==> src/rtl/branch_target_predictor.sv <==
// Direct-mapped branch target buffer with saturating direction counters.
// Combinational lookup for fetch; one-cycle update from execute; saturating statistics.
module branch_target_predictor #(
    parameter int unsigned ADDRESS_LEN  = 12,
    parameter int unsigned INDEX_BITS   = 4,
    parameter int unsigned COUNTER_BITS = 2,
    parameter int unsigned STAT_WIDTH   = 16
) (
    input  logic                   clk,
    input  logic                   rst,
    input  logic                   clear,
    input  logic [ADDRESS_LEN-1:0] fetch_pc,
    output logic                   predict_hit,
    output logic                   predict_taken,
    output logic [ADDRESS_LEN-1:0] predict_target,
    input  logic                   update_valid,
    input  logic [ADDRESS_LEN-1:0] update_pc,
    input  logic                   update_taken,
    input  logic [ADDRESS_LEN-1:0] update_target,
    input  logic                   update_pred_taken,
    output logic [STAT_WIDTH-1:0]  resolved_count,
    output logic [STAT_WIDTH-1:0]  mispredict_count
);

    localparam int unsigned ENTRIES = 1 << INDEX_BITS;
    localparam int unsigned TAG_W   = ADDRESS_LEN - INDEX_BITS;
    localparam int unsigned WT_INT  = 1 << (COUNTER_BITS - 1);

    localparam logic [COUNTER_BITS-1:0] CTR_MAX = '1;
    localparam logic [COUNTER_BITS-1:0] CTR_WT  = COUNTER_BITS'(WT_INT);
    localparam logic [COUNTER_BITS-1:0] CTR_WNT = COUNTER_BITS'(WT_INT - 1);

    logic [ENTRIES-1:0]      valid_q, valid_d;
    logic [TAG_W-1:0]        tag_q    [ENTRIES];
    logic [TAG_W-1:0]        tag_d    [ENTRIES];
    logic [ADDRESS_LEN-1:0]  target_q [ENTRIES];
    logic [ADDRESS_LEN-1:0]  target_d [ENTRIES];
    logic [COUNTER_BITS-1:0] ctr_q    [ENTRIES];
    logic [COUNTER_BITS-1:0] ctr_d    [ENTRIES];
    logic [STAT_WIDTH-1:0]   resolved_q, resolved_d;
    logic [STAT_WIDTH-1:0]   mispredict_q, mispredict_d;

    logic [INDEX_BITS-1:0]   fetch_idx;
    logic [TAG_W-1:0]        fetch_tag;
    logic                    fetch_hit;
    logic [INDEX_BITS-1:0]   upd_idx;
    logic [TAG_W-1:0]        upd_tag;
    logic                    upd_hit;

    assign fetch_idx = fetch_pc[INDEX_BITS-1:0];
    assign fetch_tag = fetch_pc[ADDRESS_LEN-1:INDEX_BITS];
    assign upd_idx   = update_pc[INDEX_BITS-1:0];
    assign upd_tag   = update_pc[ADDRESS_LEN-1:INDEX_BITS];

    assign fetch_hit = valid_q[fetch_idx] && (tag_q[fetch_idx] == fetch_tag);
    assign upd_hit   = valid_q[upd_idx] && (tag_q[upd_idx] == upd_tag);

    // Lookup reads registered state only, so a same-cycle update is never bypassed.
    always_comb begin
        predict_hit    = fetch_hit;
        predict_taken  = fetch_hit && ctr_q[fetch_idx][COUNTER_BITS-1];
        predict_target = fetch_hit ? target_q[fetch_idx] : '0;
    end

    assign resolved_count   = resolved_q;
    assign mispredict_count = mispredict_q;

    always_comb begin
        resolved_d   = resolved_q;
        mispredict_d = mispredict_q;
        if (update_valid) begin
            if (resolved_q != '1) begin
                resolved_d = resolved_q + STAT_WIDTH'(1);
            end
            if ((update_taken != update_pred_taken) && (mispredict_q != '1)) begin
                mispredict_d = mispredict_q + STAT_WIDTH'(1);
            end
        end
    end

    always_comb begin
        valid_d  = valid_q;
        tag_d    = tag_q;
        target_d = target_q;
        ctr_d    = ctr_q;
        if (clear) begin
            valid_d = '0;
            for (int unsigned i = 0; i < ENTRIES; i++) begin
                ctr_d[i] = CTR_WNT;
            end
        end else if (update_valid) begin
            if (upd_hit) begin
                if (update_taken) begin
                    target_d[upd_idx] = update_target;
                    if (ctr_q[upd_idx] != CTR_MAX) begin
                        ctr_d[upd_idx] = ctr_q[upd_idx] + COUNTER_BITS'(1);
                    end
                end else if (ctr_q[upd_idx] != '0) begin
                    ctr_d[upd_idx] = ctr_q[upd_idx] - COUNTER_BITS'(1);
                end
            end else if (update_taken) begin
                valid_d[upd_idx]  = 1'b1;
                tag_d[upd_idx]    = upd_tag;
                target_d[upd_idx] = update_target;
                ctr_d[upd_idx]    = CTR_WT;
            end
        end
    end

    always_ff @(posedge clk) begin
        if (rst) begin
            valid_q      <= '0;
            resolved_q   <= '0;
            mispredict_q <= '0;
            for (int unsigned i = 0; i < ENTRIES; i++) begin
                ctr_q[i] <= CTR_WNT;
            end
        end else begin
            valid_q      <= valid_d;
            resolved_q   <= resolved_d;
            mispredict_q <= mispredict_d;
            ctr_q        <= ctr_d;
            tag_q        <= tag_d;
            target_q     <= target_d;
        end
    end

endmodule
==> config.mk <==
export PLATFORM = asap7
export DESIGN_NAME = branch_target_predictor
export DESIGN_NICKNAME = d
export VERILOG_FILES = /design/src/rtl/branch_target_predictor.sv
export SDC_FILE = /design/constraint.sdc
export NUM_CORES = 1
export LEC_CHECK = 0
export ABC_AREA = 1
export BUFFER_PORTS_ARGS = -buffer_cell BUFx2_ASAP7_75t_R
export CAP_MARGIN = 0
export CORE_ASPECT_RATIO = 1.2
export CORE_UTILIZATION = 25
export CORNER = BC
export CTS_CLUSTER_DIAMETER = 8
export CTS_CLUSTER_SIZE = 10
export DETAILED_ROUTE_END_ITERATION = 16
export HOLD_SLACK_MARGIN = 10.0
export PLACE_DENSITY = 0.52
export SLEW_MARGIN = 40
export SYNTH_ARGS = -nofsm -noshare
export SYNTH_HDL_FRONTEND = slang
export SYNTH_SLANG_ARGS = --single-unit
==> constraint.sdc <==
# times in ps, capacitances in fF
create_clock -name clk -period 480 [get_ports clk]
set_input_delay 96 -clock clk [delete_from_list [all_inputs] [get_ports clk]]
set_output_delay 96 -clock clk [all_outputs]
set_load 5 [all_outputs]
==> flow_metrics.env, run 1 <==
export IMPL_cap_violations=0
export IMPL_ys_ff_latch=400
export IMPL_syn_avg_cell_area_um2=0.121
export IMPL_final_antenna_net_count=0
export IMPL_min_period_ps=478
export IMPL_path_common_cell="AO21x1"
export IMPL_port_buffer_count=87
export IMPL_synthArstFlopShare=0
export IMPL_synth_main_ff_cell="DFFHQNx1"
export IMPL_hold_path_class="reg -> reg"
export IMPL_ys_warn_count=1
export IMPL_path_max_fanout=48
export IMPL_clockBufferDepth=3
export IMPL_grt_pass1_vias=20754
export IMPL_syn_num_nets=2753
export IMPL_synth_top_area_cell="DFFHQNx1"
export IMPL_holdWs_ps=36.0
export IMPL_p_leak_nw=221
export IMPL_criticalPathCategory="in -> out"
export IMPL_clock_sinks=400
export IMPL_drive_above_1_share=0.186
export IMPL_synth_comb_area_leader="compound AO/OA/AOI/OAI gates"
export IMPL_drt_initial_drc_count=405
export IMPL_tightest_slew_ps=148
export IMPL_clock_fmax_mhz=2090
export IMPL_dieArea_mm2=0.00146
export IMPL_grt_util_all_layers=0.0694
export IMPL_dp_hpwl_mm=5.49
export IMPL_gp_congestion=0.562
export IMPL_power_frac_seq=0.418
export IMPL_post_drt_via_cell_ratio=7.49
export IMPL_power_frac_comb=0.168
export IMPL_io_pins=88
export IMPL_synth_compound_area_frac=0.318
export IMPL_fin_skew_ps=9.07
export IMPL_place_area_um2=339
export IMPL_clkPwrFrac=0.414
export IMPL_nets=2794
export IMPL_cts_tree="done"
export IMPL_finalHoldViolations=0
export IMPL_cts_made_buffers=49
export IMPL_h_tree_depth=2
export IMPL_grt_max_degree=95
export IMPL_start_util=0.252
export IMPL_wl_m2_mm=3.79
export IMPL_startpoint_type="input pin"
export IMPL_slowest_delay_ps=31
export IMPL_die_h_um=41.6
export IMPL_max_slew_margin=0.536
export IMPL_routed_wl_mm=8.63
export IMPL_post_cts_resize_count=0
export IMPL_final_area_um2=356
export IMPL_p_sw_frac=0.265
export IMPL_synth_top_area_share=0.356
export IMPL_setup_tns_ps=0
export IMPL_intPower_mw=2.73
export IMPL_clkTransAtPathRegs_ps=9
export IMPL_cpMaxStageDelayCell="BUFx3"
export IMPL_num_vias=23455
export IMPL_min_period_over_period=0.995
export IMPL_grt_first_pass_wirelength_mm=12.5
export IMPL_die_x_um=35.0
export IMPL_wl_m4_um=515
export IMPL_synthDistinctLibCells=39
export IMPL_status="finished clean"
export IMPL_drv_slew=0
export IMPL_synthTopCellsByArea="DFFHQNx1, AO21x1, NOR2x1"
export IMPL_grt_setup_unrepaired="no"
export IMPL_drt_pass1_iterations=4
export IMPL_wl_per_cell_um=2.76
export IMPL_area_growth_pct=8.84
export IMPL_power_density_mw_per_mm2=10400
export IMPL_crit_arrival_ps=382
export IMPL_syn_inst=2711
export IMPL_rows=146
export IMPL_synth_simple_area_share=0.246
export IMPL_worst_endpoint_required_ps=384
export IMPL_p_sw_mw=0.987
export IMPL_final_common_cell="AO21x1"
export IMPL_ir_drop_mv=4.10
export IMPL_drcViolationCount=0
export IMPL_clkLatencyLatePin_ps=79
export IMPL_syn_area_um2=327
export IMPL_ys_seq_area_frac=0.356
export IMPL_post_cts_setup_buffers=0
export IMPL_crit_path_cell_trace="BUFx3 -> BUFx6f -> AO21x1 -> AO21x1 -> AO21x1 -> AO21x1 -> NAND2x1 -> XNOR2x2 -> AND3x1 -> NAND3x1 -> BUFx3 -> NOR3x1 -> BUFx2"
export IMPL_yosys_area_share_adder=0
export IMPL_post_synth_xor_area_fraction=0.00490
export IMPL_hold_buffers=0
export IMPL_layout_common_cells="AO21x1, DFFHQNx1, NOR2x1, NAND2x1, INVx1"
export IMPL_setup_viol=0
export IMPL_wl_m3_mm=4.17
export IMPL_endpoint_kind="primary output"
export IMPL_antenna_cells=0
export IMPL_root_buffer="BUFx8"
export IMPL_grt_ovfl_total=0
export IMPL_core_area_mm2=0.00130
-- cells in the mapped netlist (all sizes together), types with 4 or more instances --
cell and instances:
AND2 44, AND3 49, AO21 621, AO221 6
AO32 4, AOI21 99, AOI22 22, BUF 199
DFFHQN 400, INV 196, NAND2 274, NAND3 56
NOR2 382, NOR3 22, OA21 173, OA211 7
OAI21 117, OR2 11, XOR2 7
-- flip-flops by register name, summed over array words and instances, names as in the netlist --
signal,count
valid_q,16
mispredict_count,16
target_q,192
resolved_count,16
tag_q,128
ctr_q,32
-- critical path: cells and delay by family --
family,cells,cell delay (ps)
simple gates,4,61
compound gates,4,76
buf+inv,4,83
xor+xnor,1,25
-- power groups by stage --
stage | registers [mW] | logic (mW) | clock network [mW]
3_5_place_dp | 1.59 | 0.622 | 0
2_1_floorplan | 1.58 | 0.554 | 0
3_3_place_gp | 1.59 | 0.620 | 0
6_report | 1.56 | 0.625 | 1.54
4_1_cts | 1.56 | 0.624 | 1.56
5_1_grt | 1.56 | 0.652 | 1.61
-- metal layers --
metal / GRT usage / part of all wire
M5: 0.0111 / 0.017
M4: 0.0124 / 0.060
M6: 0 / 0
M2: 0.173 / 0.44
M3: 0.140 / 0.48
M7: 0 / 0
-- per-stage QoR --
step | setup slack [ps] | util | power (mW) | cells
5_1_grt | 0.847 | 0.274 | 3.82 | 3131
3_5_place_dp | 13.9 | 0.261 | 2.21 | 3067
4_1_cts | 13.9 | 0.274 | 3.74 | 3131
6_report | 2.22 | 0.274 | 3.72 | 3131
3_3_place_gp | 13.7 | 0.261 | 2.21 | 3067
2_1_floorplan | 24.3 | - | 2.13 | 2711
-- area by class of cell --
cell class	count	area (um^2)
timing repair buffer	189	16.8
fill	5891	945
inverter	196	8.76
multi-input combinational	1916	186
sequential	400	117
tap	366	10.7
clock buffer	58	16.4
clock inverter	6	0.816
-- kinds of logic after synthesis --
family          after synthesis
compound gates             1058
xor+xnor                     10
buf+inv                     395
flops                       400
simple gates                848
-- path summary, 6_finish.rpt --
kind,from,to,slack (ps),cells after the start
setup / recovery,fetch_pc[0],predict_target[7],2,13
hold / removal,mispredict_count[11],mispredict_count[11],36,1
setup reg to reg,tag_q[107],ctr_q[20],156,14
hold reg to reg,mispredict_count[11],mispredict_count[11],36,1
Power figures use the tool's default switching activity.
==> inputs of run 2 (changes only) <==
--- a/config.mk
+++ b/config.mk
@@ -9,13 +9,13 @@
 export BUFFER_PORTS_ARGS = -buffer_cell BUFx2_ASAP7_75t_R
 export CAP_MARGIN = 0
 export CORE_ASPECT_RATIO = 1.2
-export CORE_UTILIZATION = 25
+export CORE_UTILIZATION = 45
 export CORNER = BC
 export CTS_CLUSTER_DIAMETER = 8
 export CTS_CLUSTER_SIZE = 10
 export DETAILED_ROUTE_END_ITERATION = 16
 export HOLD_SLACK_MARGIN = 10.0
-export PLACE_DENSITY = 0.52
+export PLACE_DENSITY = 0.74
 export SLEW_MARGIN = 40
 export SYNTH_ARGS = -nofsm -noshare
 export SYNTH_HDL_FRONTEND = slang
==> run 2 against run 1 <==
  * Wire length fell by 9.7%
  * Register-to-register slack is essentially flat
  * Total power decreased by 2.4%
  * Core utilization grew 21 points
  * Sequential power about the same
  * Design area shrank 1.8%
  * Clock skew rose by 1.8 ps
  * Sequential share of layout area grew 0.60 points
  * Critical endpoint is now predict_target[9]
  * Critical path depth stayed put
  * Largest power group unchanged
  * First-iteration DRC count up 5.2%
  * Sequential cell count did not move
  * Critical path type unchanged
==> flow_metrics.env, run 2 (synthesized netlist as in run 1, its figures left out) <==
export IMPL_post_cts_resize_count=0
export IMPL_clkPwrFrac=0.400
export IMPL_drcViolationCount=0
export IMPL_area_growth_pct=6.86
export IMPL_grt_max_degree=69
export IMPL_post_drt_via_cell_ratio=8.02
export IMPL_cpMaxStageDelayCell="BUFx6f"
export IMPL_fill_cells=3447
export IMPL_finalHoldViolations=0
export IMPL_ir_drop_mv=4.64
export IMPL_criticalPathCategory="in -> out"
export IMPL_reg2reg_depth=15
export IMPL_core_area_um2=723
export IMPL_max_slew_margin=0.526
export IMPL_grt_setup_unrepaired="no"
export IMPL_place_area_um2=333
export IMPL_crit_path_cell_trace="BUFx2 -> INVx2 -> BUFx6f -> AO21x1 -> AO21x1 -> NAND2x1 -> OA21x2 -> AO32x1 -> XOR2x2 -> OR3x1 -> BUFx6f -> NOR3x1 -> BUFx2"
export IMPL_drt_pass1_iterations=6
export IMPL_layout_common_cells="AO21x1, DFFHQNx1, NOR2x1, NAND2x1, INVx1"
export IMPL_antenna_cells=0
export IMPL_startpoint_type="input pin"
export IMPL_port_buffer_count=87
export IMPL_final_antenna_net_count=0
export IMPL_drive_above_1_share=0.180
export IMPL_setup_tns_ps=0
export IMPL_hold_path_depth=2
export IMPL_slowest_delay_ps=33
export IMPL_intPower_mw=2.65
export IMPL_worst_endpoint_required_ps=384
export IMPL_endpoint_kind="primary output"
export IMPL_tightest_slew_ps=152
export IMPL_h_tree_depth=2
export IMPL_io_pins=88
export IMPL_p_sw_frac=0.268
export IMPL_grt_pass1_vias=21736
export IMPL_path_max_fanout=26
export IMPL_clkTransAtPathRegs_ps=9
export IMPL_cp_depth=13
export IMPL_gp_congestion=0.593
export IMPL_fin_skew_ps=10.8
export IMPL_grt_ovfl_total=0
export IMPL_hold_buffers=0
export IMPL_clkLatencyLatePin_ps=80
export IMPL_cts_tree="done"
export IMPL_hold_path_class="in -> reg"
export IMPL_p_sw_mw=0.974
export IMPL_wl_m3_mm=4.08
export IMPL_wl_m2_mm=2.70
export IMPL_wl_m4_um=814
export IMPL_min_period_ps=469
export IMPL_dp_hpwl_mm=5.08
export IMPL_p_leak_nw=218
export IMPL_cap_violations=0
export IMPL_start_util=0.453
export IMPL_crit_arrival_ps=373
export IMPL_die_h_um=31.5
export IMPL_clockBufferDepth=3
export IMPL_routed_wl_mm=7.79
export IMPL_status="finished clean"
export IMPL_final_area_um2=350
export IMPL_clock_fmax_mhz=2130
export IMPL_min_period_over_period=0.976
export IMPL_critPathTopFamily="buffers and inverters"
export IMPL_largest_reg_flops=192
export IMPL_grt_first_pass_wirelength_mm=11.8
export IMPL_rows=109
export IMPL_post_cts_setup_buffers=0
export IMPL_power_frac_seq=0.429
export IMPL_wl_per_cell_um=2.63
export IMPL_drv_slew=0
export IMPL_worst_path_buf_inv=5
export IMPL_drt_initial_drc_count=426
export IMPL_power_frac_comb=0.171
export IMPL_grt_util_all_layers=0.109
export IMPL_setup_viol=0
export IMPL_root_buffer="BUFx8"
export IMPL_cts_made_buffers=46
export IMPL_clock_sinks=400
export IMPL_dieArea_um2=839
export IMPL_reg_top3="target_q (192), tag_q (128), ctr_q (32)"
export IMPL_final_common_cell="AO21x1"
export IMPL_die_x_um=26.6
export IMPL_num_vias=23768
export IMPL_regMostFlops="target_q"
export IMPL_r2r_setup_slack_ps=154
export IMPL_power_density_mw_per_mm2=10400
export IMPL_nets=2780
-- run 2: cell count changes in the layout (fill, tap and decap cells not counted), moves of 2 or more --
cell        before  now
BUFx16f         46   41
BUFx3           82   70
BUFx4f           3    1
BUFx6f          20   22
CKINVDCx20       0    2
INVx3            3    1
INVx5            2    0
-- run 2: layout make-up --
cell class / count / area [um^2] / share of cell area
Multi-Input combinational cell: 1916 / 186 / 0.532
Sequential cell: 400 / 117 / 0.334
Timing Repair Buffer: 178 / 15.6 / 0.0446
Clock buffer: 51 / 14.8 / 0.0422
Inverter: 196 / 8.76 / 0.0251
Tap cell: 218 / 6.36 / 0.0182
Clock inverter: 3 / 1.55 / 0.00442
-- run 2: worst paths after layout --
check | start | endpoint
worst max-delay path | fetch_pc[1] | predict_target[9]
worst min-delay path | rst | resolved_count[15]
worst max register to register | tag_q[20] | ctr_q[17]
worst min register to register | mispredict_count[11] | mispredict_count[11]
-- run 2: power by group through the flow --
stage,clock [mW],sequential [mW],combinational [mW]
after floorplan,0,1.58,0.554
after global placement,0,1.59,0.608
after detailed placement,0,1.59,0.615
after CTS,1.46,1.56,0.617
after global routing,1.50,1.56,0.645
final,1.45,1.56,0.621
-- run 2: stage by stage --
stage	util	hold WS (ps)	setup WS, ps	power, mW	instances
final	0.484	36.4	11.3	3.63	2962
after CTS	0.484	29.7	17.4	3.63	2962
after global placement	0.461	36.1	19.0	2.19	2908
after detailed placement	0.461	36.5	16.7	2.20	2908
after global routing	0.484	32.7	5.90	3.71	2962
after floorplan	-	35.1	24.3	2.13	2711
-- run 2: metal layers --
metal / part of all wire / GRT usage
M6: 0 / 0
M3: 0.52 / 0.243
M7: 0 / 0
M5: 0.026 / 0.0213
M2: 0.35 / 0.241
M4: 0.10 / 0.0222
==> inputs of run 3 (changes only) <==
--- a/config.mk
+++ b/config.mk
@@ -5,7 +5,8 @@
 export SDC_FILE = /design/constraint.sdc
 export NUM_CORES = 1
 export LEC_CHECK = 0
-export ABC_AREA = 1
+export ABC_AREA = 0
+export ABC_CLOCK_PERIOD_IN_PS = 480
 export BUFFER_PORTS_ARGS = -buffer_cell BUFx2_ASAP7_75t_R
 export CAP_MARGIN = 0
 export CORE_ASPECT_RATIO = 1.2
==> run 3 against run 2 <==
  * Die area decreased by 1.8%
  * Worst setup slack lost 5.4 ps
  * Combinational power down 14%
  * Non-clock buffer count decreased by 2
  * Core utilization is 0.53 points lower
  * Synthesized area shrank 2.0%
  * Worst hold slack got worse by 0.79 ps
  * Wire length down 2.4%
  * Synthesized cell count decreased by 2.5%
  * Critical endpoint is now predict_target[3]
==> flow_metrics.env, run 3 <==
export IMPL_status="finished clean"
export IMPL_start_util=0.453
export IMPL_antenna_cells=0
export IMPL_ir_drop_mv=3.59
export IMPL_critPathTopFamily="simple AND/OR/NAND/NOR gates"
export IMPL_min_period_ps=474
export IMPL_synthArstFlopShare=0
export IMPL_num_vias=23484
export IMPL_fin_util=0.478
export IMPL_grt_first_pass_wirelength_mm=11.5
export IMPL_power_frac_seq=0.434
export IMPL_gp_congestion=0.592
export IMPL_syn_inst=2644
export IMPL_criticalPathCategory="in -> out"
export IMPL_p_sw_mw=0.854
export IMPL_root_buffer="BUFx8"
export IMPL_clock_fmax_mhz=2110
export IMPL_p_sw_frac=0.247
export IMPL_synth_top_area_share=0.364
export IMPL_clkPwrFrac=0.412
export IMPL_path_common_cell="BUFx6f"
export IMPL_synthTopCellsByArea="DFFHQNx1, NAND2x1, OA211x2"
export IMPL_p_leak_nw=229
export IMPL_worst_path_buf_inv=4
export IMPL_tightest_slew_ps=147
export IMPL_synth_top_area_cell="DFFHQNx1"
export IMPL_reg_top3="target_q (192), tag_q (128), ctr_q (32)"
export IMPL_port_buffer_count=87
export IMPL_yosysMostFrequentCell="NAND2x1"
export IMPL_setup_viol=0
export IMPL_grt_util_all_layers=0.108
export IMPL_routed_wl_mm=7.61
export IMPL_min_period_over_period=0.988
export IMPL_syn_avg_cell_area_um2=0.121
export IMPL_drt_pass1_iterations=4
export IMPL_slowest_delay_ps=33
export IMPL_power_density_mw_per_mm2=10200
export IMPL_drcViolationCount=0
export IMPL_synthDistinctLibCells=37
export IMPL_power_frac_comb=0.154
export IMPL_crit_path_cell_trace="BUFx4f -> BUFx6f -> NAND2x1 -> OA211x2 -> OR3x1 -> AND3x1 -> AO21x1 -> XNOR2x2 -> AND4x1 -> AND4x2 -> BUFx6f -> OA21x2 -> BUFx2"
export IMPL_regMostFlops="target_q"
export IMPL_rows=108
export IMPL_pre_cts_ws_ps=-1.05
export IMPL_fill_cells=3449
export IMPL_endpoint_kind="primary output"
export IMPL_syn_num_nets=2686
export IMPL_grt_max_degree=51
export IMPL_clockBufferDepth=3
export IMPL_holdWs_ps=35.7
export IMPL_setup_tns_ps=0
export IMPL_cts_made_buffers=46
export IMPL_die_h_um=31.2
export IMPL_post_drt_via_cell_ratio=8.25
export IMPL_drt_initial_drc_count=606
export IMPL_fin_skew_ps=9.90
export IMPL_synth_top_cells_by_count="NAND2x1, DFFHQNx1, OA21x2, OA211x2, INVx1"
export IMPL_grt_pass1_vias=21224
export IMPL_final_area_um2=339
export IMPL_place_area_um2=323
export IMPL_path_max_fanout=24
export IMPL_final_antenna_net_count=0
export IMPL_hold_buffers=0
export IMPL_io_pins=88
export IMPL_hold_path_class="reg -> reg"
export IMPL_ys_warn_count=1
export IMPL_area_growth_pct=5.65
export IMPL_layout_common_cells="NAND2x1, DFFHQNx1, OA21x2, OA211x2, INVx1"
export IMPL_clkLatencyLatePin_ps=76
export IMPL_cap_violations=0
export IMPL_final_common_cell="NAND2x1"
export IMPL_ys_seq_area_frac=0.364
export IMPL_h_tree_depth=2
export IMPL_crit_arrival_ps=378
export IMPL_dp_hpwl_mm=5.02
export IMPL_drv_slew=0
export IMPL_nets=2668
export IMPL_core_area_um2=709
export IMPL_syn_area_um2=321
export IMPL_startpoint_type="input pin"
export IMPL_clkTransAtPathRegs_ps=9
export IMPL_cpMaxStageDelayCell="AND4x2"
export IMPL_dieArea_um2=824
export IMPL_setup_ws_ps=5.97
export IMPL_finalHoldViolations=0
export IMPL_intPower_mw=2.60
export IMPL_drive_above_1_share=0.314
export IMPL_clock_sinks=400
export IMPL_wl_per_cell_um=2.67
export IMPL_grt_ovfl_total=0
export IMPL_synth_main_ff_cell="DFFHQNx1"
export IMPL_largest_reg_flops=192
export IMPL_cts_tree="done"
export IMPL_ys_ff_latch=400
export IMPL_max_slew_margin=0.540
export IMPL_worst_endpoint_required_ps=384
export IMPL_die_x_um=26.4
[run 3: changes by cell type in the layout (fill, tap and decap cells not counted), moves of 19 or more]
cell     previous run  this run
AND3x1             49        68
AO21x1            621       176
AOI21x1            99        35
AOI22x1            22         0
INVx1             190       238
NAND2x1           272       478
NAND3x1            56         4
NOR2x1            376       119
OA211x2             7       244
OA21x2            173       252
OAI21x1           117        48
OR3x1               3       125
OR4x1               2        55
XNOR2x2             3        22
[run 3: layout make-up]
class | count | area [um^2] | area share
multi-input cells | 1760 | 174 | 0.512
clock buffers | 52 | 15.4 | 0.0455
flip-flops and latches | 400 | 117 | 0.344
inverters | 242 | 10.7 | 0.0315
repair buffers | 176 | 16.1 | 0.0475
well taps | 216 | 6.30 | 0.0186
clock inverters | 1 | 0.0729 | 0.000215
[run 3: worst paths after layout]
path / startpoint / to / slack, ps / cells after the start
max: fetch_pc[1] / predict_target[3] / 6 / 13
min reg2reg: valid_q[8] / valid_q[8] / 36 / 1
max reg2reg: tag_q[33] / ctr_q[22] / 143 / 10
min: valid_q[8] / valid_q[8] / 36 / 1
[run 3: timing repair]
item,in CTS,in global routing
setup buffers,0,0
setup endpoints to repair,11,13
gates cloned,0,2
gates resized for setup,1,13
pin swaps,0,1
[run 3: per-stage QoR]
stage               instances  total power, mW
floorplan                2644             2.00
global placement         2792             2.05
detailed placement       2792             2.05
CTS                      2845             3.46
global route             2847             3.53
finish                   2847             3.46
[run 3: cell families (layout without fill, tap and decap cells)]
group | count (synthesis) | in the layout | share of synthesized area
AOI/OAI and AO/OA | 779 | 779 | 0.259
buffers and inverters | 484 | 471 | 0.0950
DFF | 400 | 400 | 0.364
xor gates and xnor gates | 26 | 26 | 0.0130
and+or+nand+nor | 955 | 955 | 0.269
[run 3: routing by layer]
layer / vias to the layer above / track usage / wire [um]
M4: 167 / 0.0224 / 832
M2: 12910 / 0.242 / 2630
M6: 0 / 0 / 0
M1: 8904 / - / -
M3: 1503 / 0.236 / 3930
M7: - / 0 / 0
M5: 0 / 0.0228 / 212
[run 3: worst register-to-register path, delay by kind of cell, from the launching register on]
| family | cells | stage delay (ps) |
|---|---|---|
| buffers and inverters | 1 | 31 |
| XOR/XNOR | 1 | 20 |
| flip-flops | 1 | 48 |
| AND/OR/NAND/NOR | 4 | 121 |
| AO/OA/AOI/OAI | 4 | 106 |
[run 3: power by group through the flow]
stage	Sequential, mW	Combinational [mW]	Clock (mW)
2_1_floorplan	1.52	0.473	0
3_3_place_gp	1.53	0.518	0
3_5_place_dp	1.53	0.522	0
4_1_cts	1.50	0.525	1.43
5_1_grt	1.50	0.550	1.47
6_report	1.50	0.531	1.42
